### config.mk
export PLATFORM = asap7
export DESIGN_NAME = ema_filter_mc_flat
export DESIGN_NICKNAME = d
export VERILOG_FILES = /design/src/rtl/ema_filter_mc_if.sv /design/src/rtl/ema_filter_mc.sv /design/src/flat_wrapper.sv
export SDC_FILE = /design/constraint.sdc
export NUM_CORES = 1
export LEC_CHECK = 0
export BUFFER_PORTS_ARGS = -buffer_cell BUFx2_ASAP7_75t_R
export CAP_MARGIN = 15
export CORE_UTILIZATION = 57
export CORNER = WC
export CTS_CLUSTER_DIAMETER = 15
export CTS_CLUSTER_SIZE = 28
export DETAILED_ROUTE_END_ITERATION = 10
export PLACE_DENSITY = 0.79
export SLEW_MARGIN = 30
export SYNTH_ARGS = -nofsm -noshare
export SYNTH_HDL_FRONTEND = slang
export SYNTH_SLANG_ARGS = --single-unit
### constraint.sdc
# times in ps, capacitances in fF
create_clock -name clk -period 1406 [get_ports clk]
set_input_delay 281.2 -clock clk [delete_from_list [all_inputs] [get_ports clk]]
set_output_delay 281.2 -clock clk [all_outputs]
set_load 2 [all_outputs]
### src/rtl/ema_filter_mc_if.sv
// ema_filter_mc_if: sample-in / result-out bus of the multi-channel EMA filter.
//   in_valid/in_ready/in_ch/x_in/alpha_shift : sample handshake and payload
//   flush                                    : one-cycle pulse, un-seeds all channels
//   out_valid/out_ready/out_ch/y_out         : result handshake and payload
//   err_ch                                   : sticky invalid-channel flag
// master = sample source / result consumer side, slave = filter side.
interface ema_filter_mc_if #(
    parameter int W  = 8,
    parameter int CW = 2,
    parameter int KW = 3
);
    logic          in_valid;
    logic          in_ready;
    logic [CW-1:0] in_ch;
    logic [W-1:0]  x_in;
    logic [KW-1:0] alpha_shift;
    logic          flush;
    logic          out_valid;
    logic          out_ready;
    logic [CW-1:0] out_ch;
    logic [W-1:0]  y_out;
    logic          err_ch;

    modport master (
        output in_valid, in_ch, x_in, alpha_shift, flush, out_ready,
        input  in_ready, out_valid, out_ch, y_out, err_ch
    );

    modport slave (
        input  in_valid, in_ch, x_in, alpha_shift, flush, out_ready,
        output in_ready, out_valid, out_ch, y_out, err_ch
    );
endinterface

### src/rtl/ema_filter_mc.sv
// ema_filter_mc: time-multiplexed exponential moving average, y += (x - y) * 2^-k,
// for CH interleaved channels. Each channel keeps a W+F bit accumulator and a
// seeded flag; the first sample of a channel (or any sample with k == 0) loads
// the accumulator directly. One output register with valid/ready backpressure.
// Ports:
//   clk   : rising-edge clock
//   reset : synchronous active-high reset
//   bus   : ema_filter_mc_if slave modport (sample in, result out, flush, err_ch)
module ema_filter_mc #(
    parameter int W    = 8,
    parameter int F    = 8,
    parameter int CH   = 4,
    parameter int KMAX = 7
) (
    input  logic           clk,
    input  logic           reset,
    ema_filter_mc_if.slave bus
);
    localparam int CW = (CH > 1) ? $clog2(CH) : 1;
    localparam int KW = $clog2(KMAX + 1);
    localparam int AW = W + F;

    logic [AW-1:0]        acc_r [CH];
    logic [CH-1:0]        seeded_r;
    logic                 out_valid_r;
    logic [CW-1:0]        out_ch_r;
    logic [W-1:0]         y_r;
    logic                 err_r;

    logic                 in_ready_s;
    logic                 accept_s;
    logic                 ch_bad_s;
    logic                 load_s;
    logic                 use_seed_s;
    logic [KW-1:0]        k_s;
    logic [AW-1:0]        acc_cur_s;
    logic [AW-1:0]        xs_s;
    logic [AW-1:0]        acc_next_s;
    logic signed [AW:0]   diff_s;
    logic signed [AW:0]   step_s;
    logic signed [AW:0]   sum_s;
    logic [AW:0]          rnd_s;
    logic [W:0]           y_full_s;
    logic [W-1:0]         y_s;

    // Channel range check only exists when the index field can encode more than CH values.
    if ((1 << CW) > CH) begin : g_chk
        assign ch_bad_s = (bus.in_ch >= CW'(CH));
    end else begin : g_nochk
        assign ch_bad_s = 1'b0;
    end

    // Shift clamp only exists when alpha_shift can encode values above KMAX.
    if (KMAX < (1 << KW) - 1) begin : g_clamp
        assign k_s = (bus.alpha_shift > KW'(KMAX)) ? KW'(KMAX) : bus.alpha_shift;
    end else begin : g_noclamp
        assign k_s = bus.alpha_shift;
    end

    // Single output register: a new sample may enter whenever the register is free or draining.
    assign in_ready_s = !out_valid_r || bus.out_ready;
    assign accept_s   = bus.in_valid && in_ready_s;
    assign load_s     = accept_s && !ch_bad_s;

    // Filter arithmetic for the channel addressed by the incoming sample.
    always_comb begin
        acc_cur_s  = acc_r[bus.in_ch];
        xs_s       = {bus.x_in, {F{1'b0}}};
        // A coincident flush un-seeds the channel before this sample is applied.
        use_seed_s = !seeded_r[bus.in_ch] || bus.flush || (k_s == {KW{1'b0}});
        diff_s     = $signed({1'b0, xs_s}) - $signed({1'b0, acc_cur_s});
        // Arithmetic shift floors toward minus infinity, so a falling input converges exactly.
        step_s     = diff_s >>> k_s;
        sum_s      = $signed({1'b0, acc_cur_s}) + step_s;
        if (use_seed_s) begin
            acc_next_s = xs_s;
        end else begin
            // Result always lies between acc and xs, so the top bit is never needed.
            acc_next_s = AW'(sum_s);
        end
        rnd_s    = {1'b0, acc_next_s} + ((AW + 1)'(1) << (F - 1));
        y_full_s = (W + 1)'(rnd_s >> F);
        if (y_full_s[W]) begin
            y_s = {W{1'b1}};
        end else begin
            y_s = y_full_s[W-1:0];
        end
    end

    // Channel state, sticky error flag and output register update.
    always_ff @(posedge clk) begin
        if (reset) begin
            for (int i = 0; i < CH; i++) begin
                acc_r[i] <= {AW{1'b0}};
            end
            seeded_r    <= {CH{1'b0}};
            out_valid_r <= 1'b0;
            out_ch_r    <= {CW{1'b0}};
            y_r         <= {W{1'b0}};
            err_r       <= 1'b0;
        end else begin
            if (bus.flush) begin
                seeded_r <= {CH{1'b0}};
            end
            // Later assignment wins, so a sample coincident with flush leaves its channel seeded.
            if (load_s) begin
                acc_r[bus.in_ch]    <= acc_next_s;
                seeded_r[bus.in_ch] <= 1'b1;
            end
            if (accept_s && ch_bad_s) begin
                err_r <= 1'b1;
            end
            if (load_s) begin
                out_valid_r <= 1'b1;
                out_ch_r    <= bus.in_ch;
                y_r         <= y_s;
            end else if (bus.out_ready) begin
                out_valid_r <= 1'b0;
            end
        end
    end

    assign bus.in_ready  = in_ready_s;
    assign bus.out_valid = out_valid_r;
    assign bus.out_ch    = out_ch_r;
    assign bus.y_out     = y_r;
    assign bus.err_ch    = err_r;
endmodule
### src/flat_wrapper.sv
// flat-port wrapper written by rule: the top's interface ports become plain ports
module ema_filter_mc_flat 
#(
    parameter int W    = 8,
    parameter int F    = 8,
    parameter int CH   = 4,
    parameter int KMAX = 7
)
  (clk, reset, bus_in_valid, bus_in_ch, bus_x_in, bus_alpha_shift, bus_flush, bus_out_ready, bus_in_ready, bus_out_valid, bus_out_ch, bus_y_out, bus_err_ch);
  ema_filter_mc_if #(.W(W)) bus_i ();
  input  logic clk;
  input  logic reset;
  input wire logic [$bits(bus_i.in_valid)-1:0] bus_in_valid;
  input wire logic [$bits(bus_i.in_ch)-1:0] bus_in_ch;
  input wire logic [$bits(bus_i.x_in)-1:0] bus_x_in;
  input wire logic [$bits(bus_i.alpha_shift)-1:0] bus_alpha_shift;
  input wire logic [$bits(bus_i.flush)-1:0] bus_flush;
  input wire logic [$bits(bus_i.out_ready)-1:0] bus_out_ready;
  output wire logic [$bits(bus_i.in_ready)-1:0] bus_in_ready;
  output wire logic [$bits(bus_i.out_valid)-1:0] bus_out_valid;
  output wire logic [$bits(bus_i.out_ch)-1:0] bus_out_ch;
  output wire logic [$bits(bus_i.y_out)-1:0] bus_y_out;
  output wire logic [$bits(bus_i.err_ch)-1:0] bus_err_ch;
  assign bus_i.in_valid = bus_in_valid;
  assign bus_i.in_ch = bus_in_ch;
  assign bus_i.x_in = bus_x_in;
  assign bus_i.alpha_shift = bus_alpha_shift;
  assign bus_i.flush = bus_flush;
  assign bus_i.out_ready = bus_out_ready;
  assign bus_in_ready = bus_i.in_ready;
  assign bus_out_valid = bus_i.out_valid;
  assign bus_out_ch = bus_i.out_ch;
  assign bus_y_out = bus_i.y_out;
  assign bus_err_ch = bus_i.err_ch;
  ema_filter_mc #(.W(W), .F(F), .CH(CH), .KMAX(KMAX)) u_core (.clk(clk), .reset(reset), .bus(bus_i));
endmodule
### Word level (Yosys, flattened, before mapping)

Memory sizes are Yosys's and may differ from the RTL's.
Cells that the tools add are included.

| word-level totals | value |
|---|---|
| register bits after elaboration | 15 |
| output and inout port bits | 13 |
| memories kept | 1 |
| memory bits (writable) | 64 |

| operators by class | value |
|---|---|
| shifts and indexed selects | 1 |
| add/sub/neg operators | 3 |
| reductions and logical operators | 10 |
| muxes and demuxes | 19 |
| bitwise operators | 1 |
| $lt $le $gt $ge | 2 |

Memories:

| memory | words | width | read ports | clocked after Yosys merged registers in | wr ports | RTL line | text |
|---|---|---|---|---|---|---|---|
| u_core.acc_r | 4 | 16 | 1 | 0 | 4 | ema_filter_mc.sv:23 | `logic [AW-1:0] acc_r [CH];` |

Operators by type and width:

| operator | count |
|---|---|
| $mux 16 | 2 |
| $add 16x8->17 const B | 1 |
| $sshr 17x3->16 | 1 |
| $sub 16x16->17 | 1 |
| $add 16x16->16 | 1 |
| $reduce_or 16->1 | 1 |
| $mux 4 | 3 |
| $mux 1 | 10 |
| $mux 8 | 1 |
| $or 4x4->4 | 1 |
| $logic_not 3->1 | 1 |
| $logic_or 1x1->1 | 3 |
| $lt 2x3->1 const B | 1 |
| $bmux 1 s2 | 1 |
| $demux 1 s2 | 1 |
| $ge 2x1->1 const B | 1 |
| $logic_and 1x1->1 | 2 |
| $logic_not 1->1 | 2 |
| $mux 2 | 1 |
| $reduce_bool 2->1 | 1 |

### Longest topological paths before layout

| depth | value |
|---|---|
| word-level depth | 8 |
| depth in mapped cells | 27 |
| depth with buffers taken out | 24 |

### Least setup slack after synthesis

No wires, ideal clock.

| timing path | value |
|---|---|
| kind | input -> register |
| from | in bus_in_ch[0] |
| to | reg u_core.y_r[6] (netlist: u_core.bus.y_out[6]) |
| arrival | 1505.9 ps |
| data required time | 1397.6 ps |
| stages | 25 |
| path buffers | 3 |
| setup slack | -108.3 ps |
| cells stage by stage | BUFx6f INVx3 BUFx6f BUFx2 AO211x2 AND4x1 AND3x1 AND2x2 FAx1 AO21x1 AO21x1 AO21x1 NAND2x1 FAx1 FAx1 INVx1 OA221x2 OR4x1 AO211x2 AO21x1 OA211x2 OA211x2 OR3x1 OR4x1 AND4x2 |

| between the ends | value |
|---|---|
| longest elaborated chain between the ends | 8 |

Ends and longest elaborated chain:

| what | RTL line | text |
|---|---|---|
| start, declared | flat_wrapper.sv:14 | `input wire logic [$bits(bus_i.in_ch)-1:0] bus_in_ch;` |
| branches (longest 5 deep; another with $sub 16x16->17) | - |  |
| $mux 16 * | ema_filter_mc.sv:75 | `if (use_seed_s) begin` |
| $add 16x8->17 * | ema_filter_mc.sv:81 | `rnd_s = {1'b0, acc_next_s} + ((AW + 1)'(1) << (F - 1));` |
| $mux 8 * | ema_filter_mc.sv:83 | `if (y_full_s[W]) begin` |
| end signal, assigned | ema_filter_mc.sv:99 | `y_r <= {W{1'b0}};` |
| end signal, assigned | ema_filter_mc.sv:116 | `y_r <= y_s;` |
| end, declared | ema_filter_mc.sv:27 | `logic [W-1:0] y_r;` |

Every way passes the cells marked *. The select of a mux whose other input is x is not followed.
A chain may end at the register's enable or synchronous reset.

### Worst setup path in the final report

| timing path | value |
|---|---|
| from | in bus_in_ch[0] |
| to | reg u_core.y_r[4] (netlist: u_core.bus.y_out[4]) |

The elaborated chain is that of the path after synthesis.

==> results.cfg <==
[outcome]
status = finished, final reports clean

[routing]
postRouteAntennaNets = 0
viasPerCell = 8.616
first_pass_iters = 6
m3_length_um = 1250
wl_um = 2583
dr.first_iter.drc_count = 226
top_layer = M5
drt-m2-wl_um = 963
vias = 9004
wl_m4_um = 315
drc = 0
wire_per_inst_um = 2.472

[timing]
period_share_pct = 95.40
fin_crit_ps = 1341
worst_clock_skew_ps = 7.635
drv_slew = 0
setup_viol = 0
rsz0062_at_grt = false
worst_pin_slew_ps = 207.1
maxSlewHeadroom_pct = 35.29
fmax_mhz = 745.5
hold_violations = 0
setup_slack_ps = 64.70

[logic_synthesis]
synth_cells = 922
ys_seq_elements = 79
ys_seq_area_share_pct = 20.06
synth_most_common_cell = BUFx2
avgSynthCellArea_um2 = 0.1245
syn_area_um2 = 114.8
synth_top_area_cell = DFFHQNx1
synthFlopType = DFFHQNx1
synth.top_cell.area_share_pct = 20.06
async_flop_share_pct = 0
synth_warnings = 1
ys_types = 46
synth_area_leaders = DFFHQNx1, AO211x2, AND2x2
syn_nets = 943
netlist_top_cells_count = BUFx2, AND2x2, DFFHQNx1, INVx1, AO21x1

[power_and_ir_drop]
power_leakage_nw = 1288
vdd_drop_max_uv = 701.0
powerDensity_nw_per_um2 = 1501
power_mw = 0.1820

[cts]
cts_setup_buffers = 0
clkSinkCount = 79
root_buffer = BUFx4
cts_tree = built
clk_path_buf_depth = 2
cts_resized = 0
ctsHoldBuffers = 0
cts.clk_slew.worst_paths_ps = 44
cts_inserted_buffers = 9
clk_latency_ps = 96
htreeDepth = 3

[cells_and_area]
drive_above_1_share_pct = 39.32
area_growth_pct = 5.599
fillCellCount = 1020
diodes = 0
multiInputGateArea_um2 = 81.21
seq_area_um2 = 23.04
layout.nets = 957

[floorplan]
fp.dieW_um = 16.19
initial_core_util_pct = 57.81
io_pins = 31
coreArea_um2 = 198.6
dieHeight_um = 16.19
die-area_um2 = 262.2
rows = 52

[grt]
grt_pass1_wl_um = 4032
grt_max_degree = 30
overflow = 0
grt_pass1_vias = 7929
grt_use_total_pct = 11.81

[setup_path]
cp_slowest_cell = FAx1
crit_path_start_kind = input port
critPathKind = input port to flip-flop
end_kind = flip-flop
path_max_fanout = 29
crit_arrival_ps = 1410
worst_ep_required_time_ps = 1474
crit_top_cell = BUFx2
max_stage_delay_ps = 78

[place]
dp_slack_ps = -21.02
portBuffers = 29
globalplace.congestion = 0.6532
dp_hpwl_um = 2043

[min_path]
hold_path_class = flip-flop to flip-flop

[flow_run]
cap_viol_max_count = 0
logic make-up (layout without fill, tap and decap cells):
logic type	count (synthesis)	in the layout	share of synthesized area, %
and+or+nand+nor	314	314	26.35
DFF	79	79	20.06
AOI/OAI and AO/OA	308	308	37.62
buffers and inverters	172	191	9.345
other	1	1	0.03809
adders and majority gates	12	12	1.562
xor gates and xnor gates	36	36	5.028
worst max-delay path, delay by kind of cell:
family | cells | cell delay [ps]
fa+ha+maj | 2 | 110
simple gates | 9 | 318
xor+xnor | 1 | 53
buf+inv | 6 | 277
compound gates | 9 | 362
where the power goes:
part / total [mW] / internal, mW / switching [mW]
sequential: 0.0561 / 0.0548 / 0.00116
combinational: 0.0870 / 0.0395 / 0.0465
clock: 0.0389 / 0.0173 / 0.0216
total: 0.182 / 0.112 / 0.0692
stage by stage:
| stage | utilization, % | std cells | TNS, ps | area (µm²) | hold WS [ps] |
|---|---|---|---|---|---|
| 2_1_floorplan | - | 922 | -110.3 | 115.8 | 72.93 |
| 3_3_place_gp | 59.41 | 1025 | 0 | 118.0 | 74.71 |
| 3_5_place_dp | 59.51 | 1027 | -111.7 | 118.2 | 76.39 |
| 4_1_cts | 60.94 | 1043 | 0 | 121.1 | 76.27 |
| 5_1_grt | 61.05 | 1045 | 0 | 121.3 | 78.06 |
| 6_report | 61.05 | 1045 | 0 | 121.3 | 76.62 |
state kept, by name, summed over array words and instances (netlist names):
| name | count |
|---|---|
| u_core.bus.out_ch | 2 |
| u_core.acc_r | 64 |
| u_core.seeded_r | 4 |
| u_core.bus.out_valid | 1 |
| u_core.bus.y_out | 8 |
layer usage:
metal	global-route usage, %	vias up
M1	-	3404
M2	29.51	4905
M3	23.53	646
M4	1.673	49
M5	2.436	0
M6	0	0
M7	0	-
path summary, 6_finish.rpt:
| path | from | end | slack, ps | depth (start not counted) |
|---|---|---|---|---|
| worst min register to register | u_core.seeded_r[2]$_SDFF_PP0_ | u_core.seeded_r[2]$_SDFF_PP0_ | 77 | 1 |
| worst max register to register | u_core.acc_r[1][3]$_SDFFCE_PN0P_ | u_core.bus.y_out[4]$_SDFFE_PP0P_ | 255 | 25 |
| worst max-delay path | bus_in_ch[0] | u_core.bus.y_out[4]$_SDFFE_PP0P_ | 65 | 27 |
| worst min-delay path | u_core.seeded_r[2]$_SDFF_PP0_ | u_core.seeded_r[2]$_SDFF_PP0_ | 77 | 1 |
layout by cell type (no fill, tap or decap), types with 22 or more instances in the layout:
cell type  instances
INVx1             77
NAND2x1           48
AND3x1            37
DFFHQNx1          79
XNOR2x2           30
AND2x2            80
AO211x2           34
BUFx2             81
AO21x1            58
OR3x1             27
AO32x1            43
OA21x2            25
OA211x2           22
cell type report:
cell class | count | area share, %
clock inverter | 6 | 1.226
clock buffer | 10 | 1.118
sequential | 79 | 19.00
inverter | 80 | 2.958
multi-input combinational | 670 | 66.97
timing repair buffer | 95 | 6.192
tie | 1 | 0.03607
tap | 104 | 2.501
No activity file was read; power rests on OpenSTA's default activity.
